===== src/rtl/conv_pkg.sv =====
// Shared types and helpers for the conv layer streaming sequencer.
package conv_pkg;

  localparam int PIX_W = 16;

  typedef logic signed [PIX_W-1:0] pixel_t;

  typedef enum logic [1:0] {
    IDLE,
    RUN,
    DRAIN
  } state_t;

  function automatic int padded_size(input int img_size, input int pad);
    return img_size + 2 * pad;
  endfunction

endpackage


===== src/rtl/pad_pos_counter.sv =====
// Raster walker over the zero-padded image: column fastest, then row, then channel.
module pad_pos_counter
  import conv_pkg::*;
#(
  parameter int IMG_SIZE = 28,
  parameter int PAD      = 1,
  parameter int NUM_CH   = 4,
  parameter int POS_W    = 5,
  parameter int CH_W     = 2
) (
  input  logic             clk,
  input  logic             reset_n,
  input  logic             clear,
  input  logic             advance,
  output logic [POS_W-1:0] r,
  output logic [POS_W-1:0] c,
  output logic [CH_W-1:0]  ch,
  output logic             is_pad,
  output logic             is_last_pos
);

  localparam int P = padded_size(IMG_SIZE, PAD);

  logic [POS_W-1:0] r_q, r_d;
  logic [POS_W-1:0] c_q, c_d;
  logic [CH_W-1:0]  ch_q, ch_d;

  // NOTE: every variable gets its default before any branch, so no path leaves it unassigned and no latch is inferred.
  always_comb begin
    r_d  = r_q;
    c_d  = c_q;
    ch_d = ch_q;
    if (clear) begin
      r_d  = '0;
      c_d  = '0;
      ch_d = '0;
    end else if (advance) begin
      if (c_q == POS_W'(P - 1)) begin
        c_d = '0;
        if (r_q == POS_W'(P - 1)) begin
          r_d  = '0;
          ch_d = (ch_q == CH_W'(NUM_CH - 1)) ? '0 : ch_q + 1'b1;
        end else begin
          r_d = r_q + 1'b1;
        end
      end else begin
        c_d = c_q + 1'b1;
      end
    end
  end

  // NOTE: sequential state uses non-blocking assignments so all flops sample their inputs from the same edge.
  always_ff @(posedge clk or negedge reset_n) begin
    if (!reset_n) begin
      r_q  <= '0;
      c_q  <= '0;
      ch_q <= '0;
    end else begin
      r_q  <= r_d;
      c_q  <= c_d;
      ch_q <= ch_d;
    end
  end

  assign r  = r_q;
  assign c  = c_q;
  assign ch = ch_q;

  assign is_pad = (r_q < POS_W'(PAD)) || (r_q >= POS_W'(IMG_SIZE + PAD)) ||
                  (c_q < POS_W'(PAD)) || (c_q >= POS_W'(IMG_SIZE + PAD));

  assign is_last_pos = (r_q == POS_W'(P - 1)) && (c_q == POS_W'(P - 1));

endmodule


===== src/rtl/conv_stream_ctrl.sv =====
// Streams NUM_CH zero-padded feature maps from SRAM to the 3x3 line buffer
// through an issue -> P1 -> output pipeline with valid/ready backpressure.
module conv_stream_ctrl
  import conv_pkg::*;
#(
  parameter int IMG_SIZE = 28,
  parameter int PAD      = 1,
  parameter int NUM_CH   = 4,
  parameter int ADDR_W   = 12,
  localparam int CH_W    = (NUM_CH > 1) ? $clog2(NUM_CH) : 1
) (
  input  logic              clk,
  input  logic              reset_n,
  input  logic              start,
  output logic              mem_rd_en,
  output logic [ADDR_W-1:0] mem_addr,
  input  pixel_t            mem_rd_data,
  output pixel_t            pix_out,
  output logic              pix_valid,
  input  logic              pix_ready,
  output logic              pix_last,
  output logic [CH_W-1:0]   ch_idx,
  output logic              busy,
  output logic              done
);

  localparam int P     = padded_size(IMG_SIZE, PAD);
  localparam int POS_W = $clog2(P + 1);

  state_t state_q, state_d;
  logic [ADDR_W-1:0] addr_q, addr_d;

  logic            p1_valid_q, p1_valid_d;
  logic            p1_pad_q, p1_pad_d;
  logic [CH_W-1:0] p1_ch_q, p1_ch_d;
  logic            p1_last_q, p1_last_d;

  logic            out_valid_q, out_valid_d;
  pixel_t          out_pix_q, out_pix_d;
  logic [CH_W-1:0] out_ch_q, out_ch_d;
  logic            out_last_q, out_last_d;

  logic            cnt_clear;
  logic            issue;
  logic            out_load;
  logic            p1_load;
  logic            drain_empty;
  logic            final_pos;
  logic [CH_W-1:0] pos_ch;
  logic            pos_is_pad;
  logic            pos_is_last;

  pad_pos_counter #(
    .IMG_SIZE(IMG_SIZE),
    .PAD     (PAD),
    .NUM_CH  (NUM_CH),
    .POS_W   (POS_W),
    .CH_W    (CH_W)
  ) u_pos (
    .clk        (clk),
    .reset_n    (reset_n),
    .clear      (cnt_clear),
    .advance    (issue),
    .r          (),
    .c          (),
    .ch         (pos_ch),
    .is_pad     (pos_is_pad),
    .is_last_pos(pos_is_last)
  );

  // Backpressure ripples from the output register back to the issue stage.
  assign out_load    = !out_valid_q || pix_ready;
  assign p1_load     = !p1_valid_q || out_load;
  assign issue       = (state_q == RUN) && p1_load;
  assign drain_empty = !p1_valid_q && !out_valid_q;
  assign final_pos   = pos_is_last && (pos_ch == CH_W'(NUM_CH - 1));

  always_comb begin
    state_d   = state_q;
    cnt_clear = 1'b0;
    done      = 1'b0;
    busy      = 1'b0;
    unique case (state_q)
      IDLE: begin
        if (start) begin
          state_d   = RUN;
          cnt_clear = 1'b1;
        end
      end
      RUN: begin
        busy = 1'b1;
        if (issue && final_pos) state_d = DRAIN;
      end
      DRAIN: begin
        if (drain_empty) begin
          state_d = IDLE;
          done    = 1'b1;
        end else begin
          busy = 1'b1;
        end
      end
      default: state_d = IDLE;
    endcase
  end

  // SRAM address runs across channels; it only restarts when a new run begins.
  always_comb begin
    mem_rd_en = issue && !pos_is_pad;
    addr_d    = addr_q;
    if (state_q == IDLE && start) addr_d = '0;
    else if (mem_rd_en)           addr_d = addr_q + 1'b1;
  end

  // mem_rd_data stays stable while P1 holds a read, because the next read is
  // only issued on the same edge that moves P1 into the output register.
  always_comb begin
    p1_valid_d  = p1_valid_q;
    p1_pad_d    = p1_pad_q;
    p1_ch_d     = p1_ch_q;
    p1_last_d   = p1_last_q;
    out_valid_d = out_valid_q;
    out_pix_d   = out_pix_q;
    out_ch_d    = out_ch_q;
    out_last_d  = out_last_q;
    if (p1_load) begin
      p1_valid_d = issue;
      p1_pad_d   = pos_is_pad;
      p1_ch_d    = pos_ch;
      p1_last_d  = pos_is_last;
    end
    if (out_load) begin
      out_valid_d = p1_valid_q;
      out_pix_d   = (p1_valid_q && !p1_pad_q) ? mem_rd_data : '0;
      out_ch_d    = p1_ch_q;
      out_last_d  = p1_valid_q && p1_last_q;
    end
  end

  always_ff @(posedge clk or negedge reset_n) begin
    if (!reset_n) begin
      state_q     <= IDLE;
      addr_q      <= '0;
      p1_valid_q  <= 1'b0;
      p1_pad_q    <= 1'b0;
      p1_ch_q     <= '0;
      p1_last_q   <= 1'b0;
      out_valid_q <= 1'b0;
      out_pix_q   <= '0;
      out_ch_q    <= '0;
      out_last_q  <= 1'b0;
    end else begin
      state_q     <= state_d;
      addr_q      <= addr_d;
      p1_valid_q  <= p1_valid_d;
      p1_pad_q    <= p1_pad_d;
      p1_ch_q     <= p1_ch_d;
      p1_last_q   <= p1_last_d;
      out_valid_q <= out_valid_d;
      out_pix_q   <= out_pix_d;
      out_ch_q    <= out_ch_d;
      out_last_q  <= out_last_d;
    end
  end

  assign mem_addr  = addr_q;
  assign pix_out   = out_pix_q;
  assign pix_valid = out_valid_q;
  assign pix_last  = out_last_q;
  assign ch_idx    = out_ch_q;

endmodule


===== config.mk =====
export PLATFORM = ihp-sg13g2
export DESIGN_NAME = conv_stream_ctrl
export DESIGN_NICKNAME = d
export VERILOG_FILES = /design/src/rtl/conv_pkg.sv /design/src/rtl/pad_pos_counter.sv /design/src/rtl/conv_stream_ctrl.sv
export SDC_FILE = /design/constraint.sdc
export NUM_CORES = 1
export LEC_CHECK = 0
export ABC_AREA = 1
export BUFFER_PORTS_ARGS = -buffer_cell sg13g2_buf_1
export CELL_PAD_IN_SITES_DETAIL_PLACEMENT = 0
export CELL_PAD_IN_SITES_GLOBAL_PLACEMENT = 1
export CORE_MARGIN = 35
export CORE_UTILIZATION = 45
export DETAILED_ROUTE_END_ITERATION = 6
export GPL_ROUTABILITY_DRIVEN = 1
export PLACE_DENSITY_LB_ADDON = 0.08
export SKIP_LAST_GASP = 1
export SLEW_MARGIN = 15
export SYNTH_ARGS = -nofsm -noshare
export SYNTH_HDL_FRONTEND = slang
export SYNTH_SLANG_ARGS = --single-unit

===== constraint.sdc =====
create_clock -name clk -period 1.9 [get_ports clk]
set_clock_uncertainty 0.15 [all_clocks]
set_input_delay 0.38 -clock clk [delete_from_list [all_inputs] [get_ports clk]]
set_output_delay 0.38 -clock clk [all_outputs]
set_load 0.02 [all_outputs]

==> results of run 1 <==
[worst paths after layout]
check / startpoint / end / slack [ps] / cells past startpoint
max: u_pos.r[0] / mem_rd_en / 200 / 8
max reg2reg: u_pos.r[0] / mem_addr[4] / 460 / 10
min reg2reg: pix_out[2] / pix_out[2] / 150 / 2
min in group asynchronous: reset_n / mem_addr[8] / 310 / 1
min: pix_out[2] / pix_out[2] / 150 / 2
max in group asynchronous: reset_n / pix_out[10] / 850 / 3
[cell families after synthesis]
kind of cell	after synthesis	share of synthesized area [%]
and+or+nand+nor	113	21.3
DFF	51	58.8
muxes	3	1.28
AOI/OAI and AO/OA	52	11.5
buffers and inverters	53	7.13
[metrics by stage]
step	worst slack, ps	cell area (um2)	hold WS (ps)	total power [mW]	utilization (%)
2_1_floorplan	504	4250	130	2.45	-
3_3_place_gp	325	4720	134	2.71	53.7
3_5_place_dp	327	4720	137	2.72	53.7
4_1_cts	174	4880	143	3.13	55.5
5_1_grt	57.2	4880	132	3.28	55.5
6_report	202	4880	146	3.09	55.5
[synth_stat cells]
| library cell | instances |
|---|---|
| dfrbpq_1 | 51 |
| nor2_2 | 3 |
| nand4_1 | 2 |
| nor2b_1 | 3 |
| a21o_1 | 2 |
| o21ai_1 | 29 |
| nand2_2 | 3 |
| inv_2 | 2 |
| a21oi_2 | 1 |
| nor3_1 | 12 |
| nor2_1 | 22 |
| mux2_1 | 3 |
| nand2b_1 | 1 |
| inv_1 | 46 |
| nand2_1 | 53 |
| nand3_1 | 13 |
| a21oi_1 | 17 |
| a22oi_1 | 3 |
| buf_2 | 1 |
| and2_1 | 1 |
| buf_1 | 4 |
[per-layer routing]
metal	part of all wire [%]	global-route usage [%]	routed length (um)	up-vias
Metal5	0	0	0	-
Metal1	-	-	-	1064
Metal2	52	9.65	4450	829
Metal3	47	7.33	4030	14
Metal4	0.32	0	27	0
[cells in the final DEF (no fill, tap or decap), types with 3 or more instances in the layout]
| master | instances |
|---|---|
| buf_1 | 67 |
| nand2_1 | 53 |
| inv_1 | 51 |
| dfrbpq_1 | 51 |
| o21ai_1 | 29 |
| nor2_1 | 22 |
| a21oi_1 | 17 |
| nand3_1 | 13 |
| nor3_1 | 12 |
| buf_4 | 9 |
| nor2_2 | 3 |
| nand2_2 | 3 |
| a22oi_1 | 3 |
| nor2b_1 | 3 |
| mux2_1 | 3 |
| buf_2 | 3 |
[worst max-delay path: stages, from the launching register on]
cell,delay (ps)
dfrbpq_1,210
nor2_1,90
inv_1,60
nand2_1,40
nand2_1,50
nor2_1,80
nand2_1,110
nor2_2,120
buf_1,160
[final cells by class]
type | instances | area, um2 | share of cell area, %
Clock inverter | 5 | 27.2 | 0.557
Clock buffer | 9 | 131 | 2.68
Timing Repair Buffer | 70 | 513 | 10.5
Multi-Input combinational cell | 168 | 1450 | 29.7
Sequential cell | 51 | 2500 | 51.2
Inverter | 48 | 265 | 5.43
[flip-flops by register name (all words and copies together), names as in the netlist]
register    flops
u_pos.c         5
u_pos.r         5
p1_valid_q      1
p1_ch_q         2
ch_idx          2
pix_out        16
pix_last        1
p1_pad_q        1
mem_addr       12
pix_valid       1
p1_last_q       1
u_pos.ch        2
state_q         2
[power groups by stage]
stage | logic [mW] | registers, mW | clock network, mW
3_3_place_gp | 0.709 | 2.00 | 0
2_1_floorplan | 0.382 | 2.07 | 0
6_report | 0.700 | 1.98 | 0.412
4_1_cts | 0.723 | 1.98 | 0.425
3_5_place_dp | 0.718 | 2.00 | 0
5_1_grt | 0.810 | 2.01 | 0.464
==> flow_metrics.env, run 1 <==
export IMPL_drive_above_1_share_pct=5.98
export IMPL_dieWidth_um=167
export IMPL_layout_cells_non_filler=351
export IMPL_ys_seq_elements=51
export IMPL_wl_mm=8.51
export IMPL_synth_nets=292
export IMPL_nNetsFinal=368
export IMPL_crit_fanout=4
export IMPL_clock_power_share_pct=13.3
export IMPL_cts_path_max_buffers=2
export IMPL_p_leak_nw=262
export IMPL_fin_crit_ps=1700
export IMPL_io_pins=55
export IMPL_dieHeight_um=167
export IMPL_synth_cells=272
export IMPL_port_buffers=54
export IMPL_area_delta_synth_final_pct=14.9
export IMPL_power_density_mw_per_mm2=634
export IMPL_place_congestion=0.535
export IMPL_drt_iter0_drc=84
export IMPL_start_util_pct=48.3
export IMPL_fin_crit_sh_pct=89.3
export IMPL_antenna_found_initial=0
export IMPL_wl_per_cell_um=24.2
export IMPL_max_cap_violations=0
export IMPL_cts_max_level=3
export IMPL_combinationalPowerShare_pct=22.6
export IMPL_tns_ps=0
export IMPL_postRouteAntennaNets=0
export IMPL_drc=0
export IMPL_fill_cells=509
export IMPL_grt_max_degree=9
export IMPL_slew_headroom_pct=83.4
export IMPL_grt_pass1_wl_mm=13.2
export IMPL_setup_viol=0
export IMPL_slew_viol_final=0
export IMPL_critPathLaunchType="register"
export IMPL_clock_sinks=51
export IMPL_cts_tree="done"
export IMPL_die_area_mm2=0.0279
export IMPL_finalHoldViolCount=0
export IMPL_core_mm2=0.00880
export IMPL_synth_top_area_share_pct=58.8
export IMPL_cts_setup_buffers=0
export IMPL_hold_class="register to register"
export IMPL_cts_buffers_inserted=9
export IMPL_clockRootBuffer="buf_4"
export IMPL_fanout_violations=0
export IMPL_outcome="completed"
export IMPL_vdd_drop_max_mv=4.88
export IMPL_clk_latency_ps=230
export IMPL_num_antenna_cells=0
export IMPL_nWellTaps=0
export IMPL_rsz0062_at_grt="false"
export IMPL_rows=24
export IMPL_yosysWarnings=1
export IMPL_yosys_area_top_type="dfrbpq_1"
export IMPL_max_slew_worst_pin_slew_ps=415
export IMPL_yosysUniqueCellTypes=21
export IMPL_synth_area_leaders="dfrbpq_1 59%, nand2_1 9.1%, o21ai_1 6.2%"
export IMPL_cp_end_kind="primary output"
export IMPL_max_freq_ghz=0.589
export IMPL_dp_hpwl_mm=6.90
export IMPL_postCtsHoldBufs=0
export IMPL_post_cts_resized=0
export IMPL_via_count=1907
export IMPL_viasPerCell=5.43
export IMPL_placed_cells=337
export IMPL_clk_pin_slew_worst_paths_ps=50
export IMPL_drt_pre_antenna_iters=4
export IMPL_syn_area_per_cell_um2=15.6
export IMPL_overflow=0
export IMPL_crit_type="register to primary output"
export IMPL_synth_seq_area_share_pct=58.8
export IMPL_grt_pass1_vias=2002
export IMPL_critPathArrivalTime_ps=1170
export IMPL_switching_share_pct=26.5
export IMPL_gr_usage_all_layers_pct=4.20
export IMPL_internal_power_mw=2.27
export IMPL_p_seq_share_pct=64.1
export IMPL_p_switching_mw=0.821
export IMPL_worstPathRequired_ps=1370
export IMPL_syn_cell_area_mm2=0.00425
No activity file was read; power rests on OpenSTA's default activity.
==> inputs of run 2 (changes only) <==
--- a/config.mk
+++ b/config.mk
@@ -5,12 +5,11 @@
 export SDC_FILE = /design/constraint.sdc
 export NUM_CORES = 1
 export LEC_CHECK = 0
-export ABC_AREA = 1
 export BUFFER_PORTS_ARGS = -buffer_cell sg13g2_buf_1
 export CELL_PAD_IN_SITES_DETAIL_PLACEMENT = 0
 export CELL_PAD_IN_SITES_GLOBAL_PLACEMENT = 1
 export CORE_MARGIN = 35
-export CORE_UTILIZATION = 45
+export CORE_UTILIZATION = 47
 export DETAILED_ROUTE_END_ITERATION = 6
 export GPL_ROUTABILITY_DRIVEN = 1
 export PLACE_DENSITY_LB_ADDON = 0.08
==> run 2 against run 1 <==
Net effect:
- highest routed layer unchanged
- synthesized area is 6.5% higher
- global-route usage rose by 0.19 points
- fmax fell by 1.9%
- die area rose by 1.2%
- utilization increased by 0.71 points
- non-clock buffer count grew 12
- synthesized cell count is 5.9% lower
- cell count shrank 3.1%
- combinational power shrank 18%
- sequential power is 7% lower
==> flow_metrics.env, run 2 <==
export IMPL_rows=25
export IMPL_viasPerCell=6.07
export IMPL_postRouteAntennaNets=0
export IMPL_synth_most_common_cell="dfrbpq_1"
export IMPL_fin_crit_ps=1730
export IMPL_fin_crit_sh_pct=91.1
export IMPL_clk_latency_ps=240
export IMPL_yosys_area_top_type="dfrbpq_1"
export IMPL_syn_area_per_cell_um2=17.7
export IMPL_cts_path_max_buffers=2
export IMPL_fill_cells=517
export IMPL_slew_viol_final=0
export IMPL_setup_viol=0
export IMPL_path_common_cell="and3_1"
export IMPL_max_slew_worst_pin_slew_ps=276
export IMPL_synth_common_cells="51 x dfrbpq_1, 34 x inv_1, 21 x mux2_1, 20 x nor2_1, 19 x a22oi_1"
export IMPL_io_pins=55
export IMPL_tns_ps=0
export IMPL_cp_end_kind="primary output"
export IMPL_dieWidth_um=168
export IMPL_crit_type="register to primary output"
export IMPL_core_mm2=0.00925
export IMPL_cts_setup_buffers=0
export IMPL_post_cts_resized=0
export IMPL_port_buffers=54
export IMPL_max_freq_ghz=0.578
export IMPL_max_cap_violations=0
export IMPL_cts_tree="done"
export IMPL_place_congestion=0.500
export IMPL_grt_pass1_wl_mm=14.2
export IMPL_dieHeight_um=168
export IMPL_finalHoldViolCount=0
export IMPL_fin_hold_ws_ps=141
export IMPL_largest_register_ffs=16
export IMPL_yosysWarnings=1
export IMPL_cts_buffers_inserted=9
export IMPL_cpPeakStageDelay_ps=240
export IMPL_syn_cell_area_mm2=0.00453
export IMPL_clock_sinks=51
export IMPL_area_delta_synth_final_pct=14.9
export IMPL_synth_seq_area_share_pct=55.2
export IMPL_power_density_mw_per_mm2=546
export IMPL_vdd_drop_max_mv=4.72
export IMPL_nNetsFinal=357
export IMPL_die_area_mm2=0.0283
export IMPL_drt_pre_antenna_iters=6
export IMPL_nWellTaps=0
export IMPL_overflow=0
export IMPL_rsz0062_at_grt="false"
export IMPL_synth_area_leaders="dfrbpq_1 55%, mux2_1 8.4%, a22oi_1 4.6%"
export IMPL_antenna_found_initial=0
export IMPL_wl_metal2_mm=4.45
export IMPL_outcome="completed"
export IMPL_wl_mm=9.04
export IMPL_p_leak_nw=272
export IMPL_layout_commonest_cell="buf_1"
export IMPL_critPathArrivalTime_ps=1200
export IMPL_gr_usage_all_layers_pct=4.39
export IMPL_cts_max_level=3
export IMPL_ys_seq_elements=51
export IMPL_synth_top_area_share_pct=55.2
export IMPL_clockRootBuffer="buf_4"
export IMPL_postCtsHoldBufs=0
export IMPL_worstPathCellList="and3_1, a221oi_1, and3_1, buf_1"
export IMPL_drive_above_1_share_pct=4.12
export IMPL_slew_headroom_pct=89.0
export IMPL_num_antenna_cells=0
export IMPL_crit_fanout=7
export IMPL_drt_iter0_drc=107
export IMPL_worstPathRequired_ps=1370
export IMPL_wl_metal4_um=73
export IMPL_hold_class="register to register"
export IMPL_synth_nets=276
export IMPL_yosysUniqueCellTypes=27
export IMPL_grt_pass1_vias=2166
export IMPL_via_count=2064
export IMPL_metal3_length_mm=4.52
export IMPL_critPathLaunchType="register"
export IMPL_synth_cells=256
export IMPL_clk_pin_slew_worst_paths_ps=50
export IMPL_fanout_violations=0
export IMPL_synthFlopType="dfrbpq_1"
export IMPL_layout_common_cells="78 x buf_1, 51 x dfrbpq_1, 39 x inv_1"
export IMPL_drc=0
export IMPL_dp_hpwl_mm=7.15
export IMPL_start_util_pct=48.9
export IMPL_grt_max_degree=9
export IMPL_cpMaxStageDelayCell="dfrbpq_1"
export IMPL_wl_per_cell_um=26.6
-- run 2: cell types whose count changed after synthesis, sizes merged, moves of 5 or more --
| cell | delta |
|---|---|
| nor2 | -5 |
| buf | +7 |
| and3 | +5 |
| inv | -14 |
| nand2 | -47 |
| mux2 | +18 |
| a21oi | -10 |
| nor2b | +7 |
| o21ai | -15 |
| nand4 | +15 |
| nor3 | -6 |
| a22oi | +16 |
| nand3 | -8 |
-- run 2: routing by layer --
layer   vias to the layer above  track usage (%)  part of all wire, %
Metal2                      942             10.2                   49
Metal4                        0                0                 0.81
Metal5                        -                0                    0
Metal3                       13             7.59                   50
Metal1                     1109                -                    -
-- run 2: stage by stage --
| step | power, mW | cell area [um2] | worst slack, ps | instances | utilization (%) |
|---|---|---|---|---|---|
| 2_1_floorplan | 2.23 | 4530 | 474 | 256 | - |
| 3_3_place_gp | 2.43 | 5030 | 298 | 324 | 54.4 |
| 3_5_place_dp | 2.45 | 5030 | 303 | 324 | 54.4 |
| 4_1_cts | 2.86 | 5190 | 47.5 | 338 | 56.1 |
| 5_1_grt | 2.98 | 5200 | 88.9 | 340 | 56.2 |
| 6_report | 2.84 | 5200 | 169 | 340 | 56.2 |
-- run 2: path summary, 6_finish.rpt --
check	startpoint	endpoint	slack [ps]	cells past startpoint
worst max register to register	u_pos.c[2]	u_pos.r[4]	390	5
worst min register to register	pix_last	pix_last	140	2
worst max-delay path	u_pos.c[2]	mem_rd_en	170	4
worst min-delay path	pix_last	pix_last	140	2
min in group asynchronous	reset_n	mem_addr[3]	340	1
max in group asynchronous	reset_n	ch_idx[1]	920	3
-- run 2: cells by family (layout without fill, tap and decap cells) --
logic type / Yosys count / count (layout) / synth area share (%)
xor+xnor: 1 / 1 / 0.321
mux: 21 / 21 / 8.42
compound gates: 42 / 42 / 9.28
flops: 51 / 51 / 55.2
buf+inv: 46 / 130 / 6.29
simple gates: 95 / 95 / 20.5
-- run 2: report_power, final --
group | internal (mW) | switching (mW)
Clock | 0.183 | 0.236
Sequential | 1.72 | 0.120
Combinational | 0.231 | 0.344
-- run 2: layout make-up --
class | instances | area (um2) | area share (%)
Sequential cell | 51 | 2500 | 48.0
Timing Repair Buffer | 82 | 617 | 11.9
Clock buffer | 9 | 131 | 2.51
Clock inverter | 5 | 27.2 | 0.523
Inverter | 34 | 185 | 3.56
Multi-Input combinational cell | 159 | 1740 | 33.5
-- run 2: critical path: cells and delay by family, from the launching register on --
kind                   cells  cell delay (ps)
buffers and inverters      1              140
AND/OR/NAND/NOR            2              380
AO/OA/AOI/OAI              1              220
flip-flops                 1              240
==> inputs of run 3 (changes only) <==
--- a/config.mk
+++ b/config.mk
@@ -12,7 +12,7 @@
 export CORE_UTILIZATION = 47
 export DETAILED_ROUTE_END_ITERATION = 6
 export GPL_ROUTABILITY_DRIVEN = 1
-export PLACE_DENSITY_LB_ADDON = 0.08
+export PLACE_DENSITY_LB_ADDON = 0.1
 export SKIP_LAST_GASP = 1
 export SLEW_MARGIN = 15
 export SYNTH_ARGS = -nofsm -noshare
==> run 3 against run 2 <==
Net effect:
- fmax up 0.21%
- design area is 0.10% higher
- cell count up 0.88%
- wire length shrank 2.9%
- register-to-register slack is essentially flat
- utilization is 0.059 points higher
- critical path depth is the same
==> flow_metrics.env, run 3 (synthesized netlist as in run 2, its figures left out) <==
export IMPL_setup_viol=0
export IMPL_dp_hpwl_mm=6.92
export IMPL_postPlaceCellArea_mm2=0.00505
export IMPL_fin_crit_ps=1730
export IMPL_nNetsFinal=360
export IMPL_max_slew_worst_pin_slew_ps=256
export IMPL_largest_register_ffs=16
export IMPL_grt_max_degree=9
export IMPL_finalHoldViolCount=0
export IMPL_via_count=2013
export IMPL_dieWidth_um=168
export IMPL_layout_common_cells="82 x buf_1, 51 x dfrbpq_1, 39 x inv_1"
export IMPL_p_leak_nw=273
export IMPL_vdd_drop_max_mv=4.42
export IMPL_slew_headroom_pct=89.8
export IMPL_dieHeight_um=168
export IMPL_area_delta_synth_final_pct=15.0
export IMPL_gr_usage_all_layers_pct=4.24
export IMPL_crit_fanout=7
export IMPL_layout_commonest_cell="buf_1"
export IMPL_fin_crit_sh_pct=90.9
export IMPL_cp_end_kind="primary output"
export IMPL_port_buffers=54
export IMPL_cts_max_level=3
export IMPL_num_antenna_cells=0
export IMPL_post_cts_resized=0
export IMPL_die_area_mm2=0.0283
export IMPL_worstPathRequired_ps=1370
export IMPL_rsz0062_at_grt="false"
export IMPL_place_congestion=0.510
export IMPL_cts_tree="done"
export IMPL_fin_hold_ws_ps=140
export IMPL_gr_usage_metal4_pct=0
export IMPL_grt_pass1_wl_mm=13.6
export IMPL_drc=0
export IMPL_cts_buffers_inserted=9
export IMPL_wl_per_cell_um=25.6
export IMPL_wl_mm=8.78
export IMPL_clockRootBuffer="buf_4"
export IMPL_finalPower_mw=2.83
export IMPL_antenna_found_initial=0
export IMPL_max_freq_ghz=0.579
export IMPL_tns_ps=0
export IMPL_drt_pre_antenna_iters=4
export IMPL_fanout_violations=0
export IMPL_postCtsHoldBufs=0
export IMPL_cts_path_max_buffers=2
export IMPL_crit_type="register to primary output"
export IMPL_core_mm2=0.00925
export IMPL_start_util_pct=48.9
export IMPL_postRouteAntennaNets=0
export IMPL_wl_metal4_um=30
export IMPL_wl_metal2_mm=4.37
export IMPL_io_pins=55
export IMPL_outcome="completed"
export IMPL_clock_sinks=51
export IMPL_metal3_length_mm=4.38
export IMPL_slew_viol_final=0
export IMPL_clk_pin_slew_worst_paths_ps=50
export IMPL_max_cap_violations=0
export IMPL_critPathArrivalTime_ps=1200
export IMPL_use_metal3_pct=7.40
export IMPL_drive_above_1_share_pct=3.79
export IMPL_critPathLaunchType="register"
export IMPL_postLayoutCellArea_mm2=0.00521
export IMPL_grt_pass1_vias=2101
export IMPL_cts_setup_buffers=0
export IMPL_grt_use_metal2_pct=9.77
export IMPL_nWellTaps=0
export IMPL_rows=25
export IMPL_viasPerCell=5.87
export IMPL_grt_busiest_layer="Metal2"
export IMPL_drt_iter0_drc=73
export IMPL_power_density_mw_per_mm2=543
export IMPL_clk_latency_ps=240
export IMPL_overflow=0
export IMPL_hold_class="register to register"
[run 3: cell count changes in the layout (fill, tap and decap cells not counted), sizes merged]
cell / previous run / this run
buf: 91 / 94
[run 3: worst max-delay path, stage by stage (launching register included)]
cell	delay (ps)
dfrbpq_1	240
and3_1	180
a221oi_1	240
and3_1	180
buf_1	130
[run 3: worst paths after layout]
kind | start | to | slack [ps] | cells past startpoint
max | u_pos.c[2] | mem_rd_en | 170 | 4
min | state_q[1] | state_q[0] | 140 | 1
max reg2reg | u_pos.c[2] | mem_addr[8] | 390 | 6
min reg2reg | state_q[1] | state_q[0] | 140 | 1
max in group asynchronous | reset_n | u_pos.c[4] | 880 | 4
min in group asynchronous | reset_n | mem_addr[4] | 320 | 2
[run 3: routing by layer]
layer,vias up,part of all wire [%]
Metal1,1109,-
Metal2,894,50
Metal3,10,50
Metal4,0,0.34
Metal5,-,0
[run 3: cell type report]
cell class | count | area [um2]
clock buffers | 9 | 131
clock inverters | 5 | 27.2
fillers | 513 | 4050
inverters | 34 | 185
multi-input cells | 159 | 1740
flip-flops and latches | 51 | 2500
repair buffers | 85 | 622
[run 3: through the flow]
| stage | cells | utilization, % | setup slack (ps) |
|---|---|---|---|
| after global placement | 329 | 54.6 | 309 |
| after global routing | 343 | 56.3 | 65.2 |
| after CTS | 343 | 56.3 | 160 |
| final | 343 | 56.3 | 173 |
| after floorplan | 256 | - | 474 |
| after detailed placement | 329 | 54.6 | 313 |
[run 3: power by group]
| part | internal (mW) | switching [mW] | total [mW] |
|---|---|---|---|
| Sequential | 1.72 | 0.115 | 1.84 |
| Clock | 0.183 | 0.237 | 0.419 |
| Combinational | 0.228 | 0.340 | 0.568 |
| Total | 2.14 | 0.692 | 2.83 |
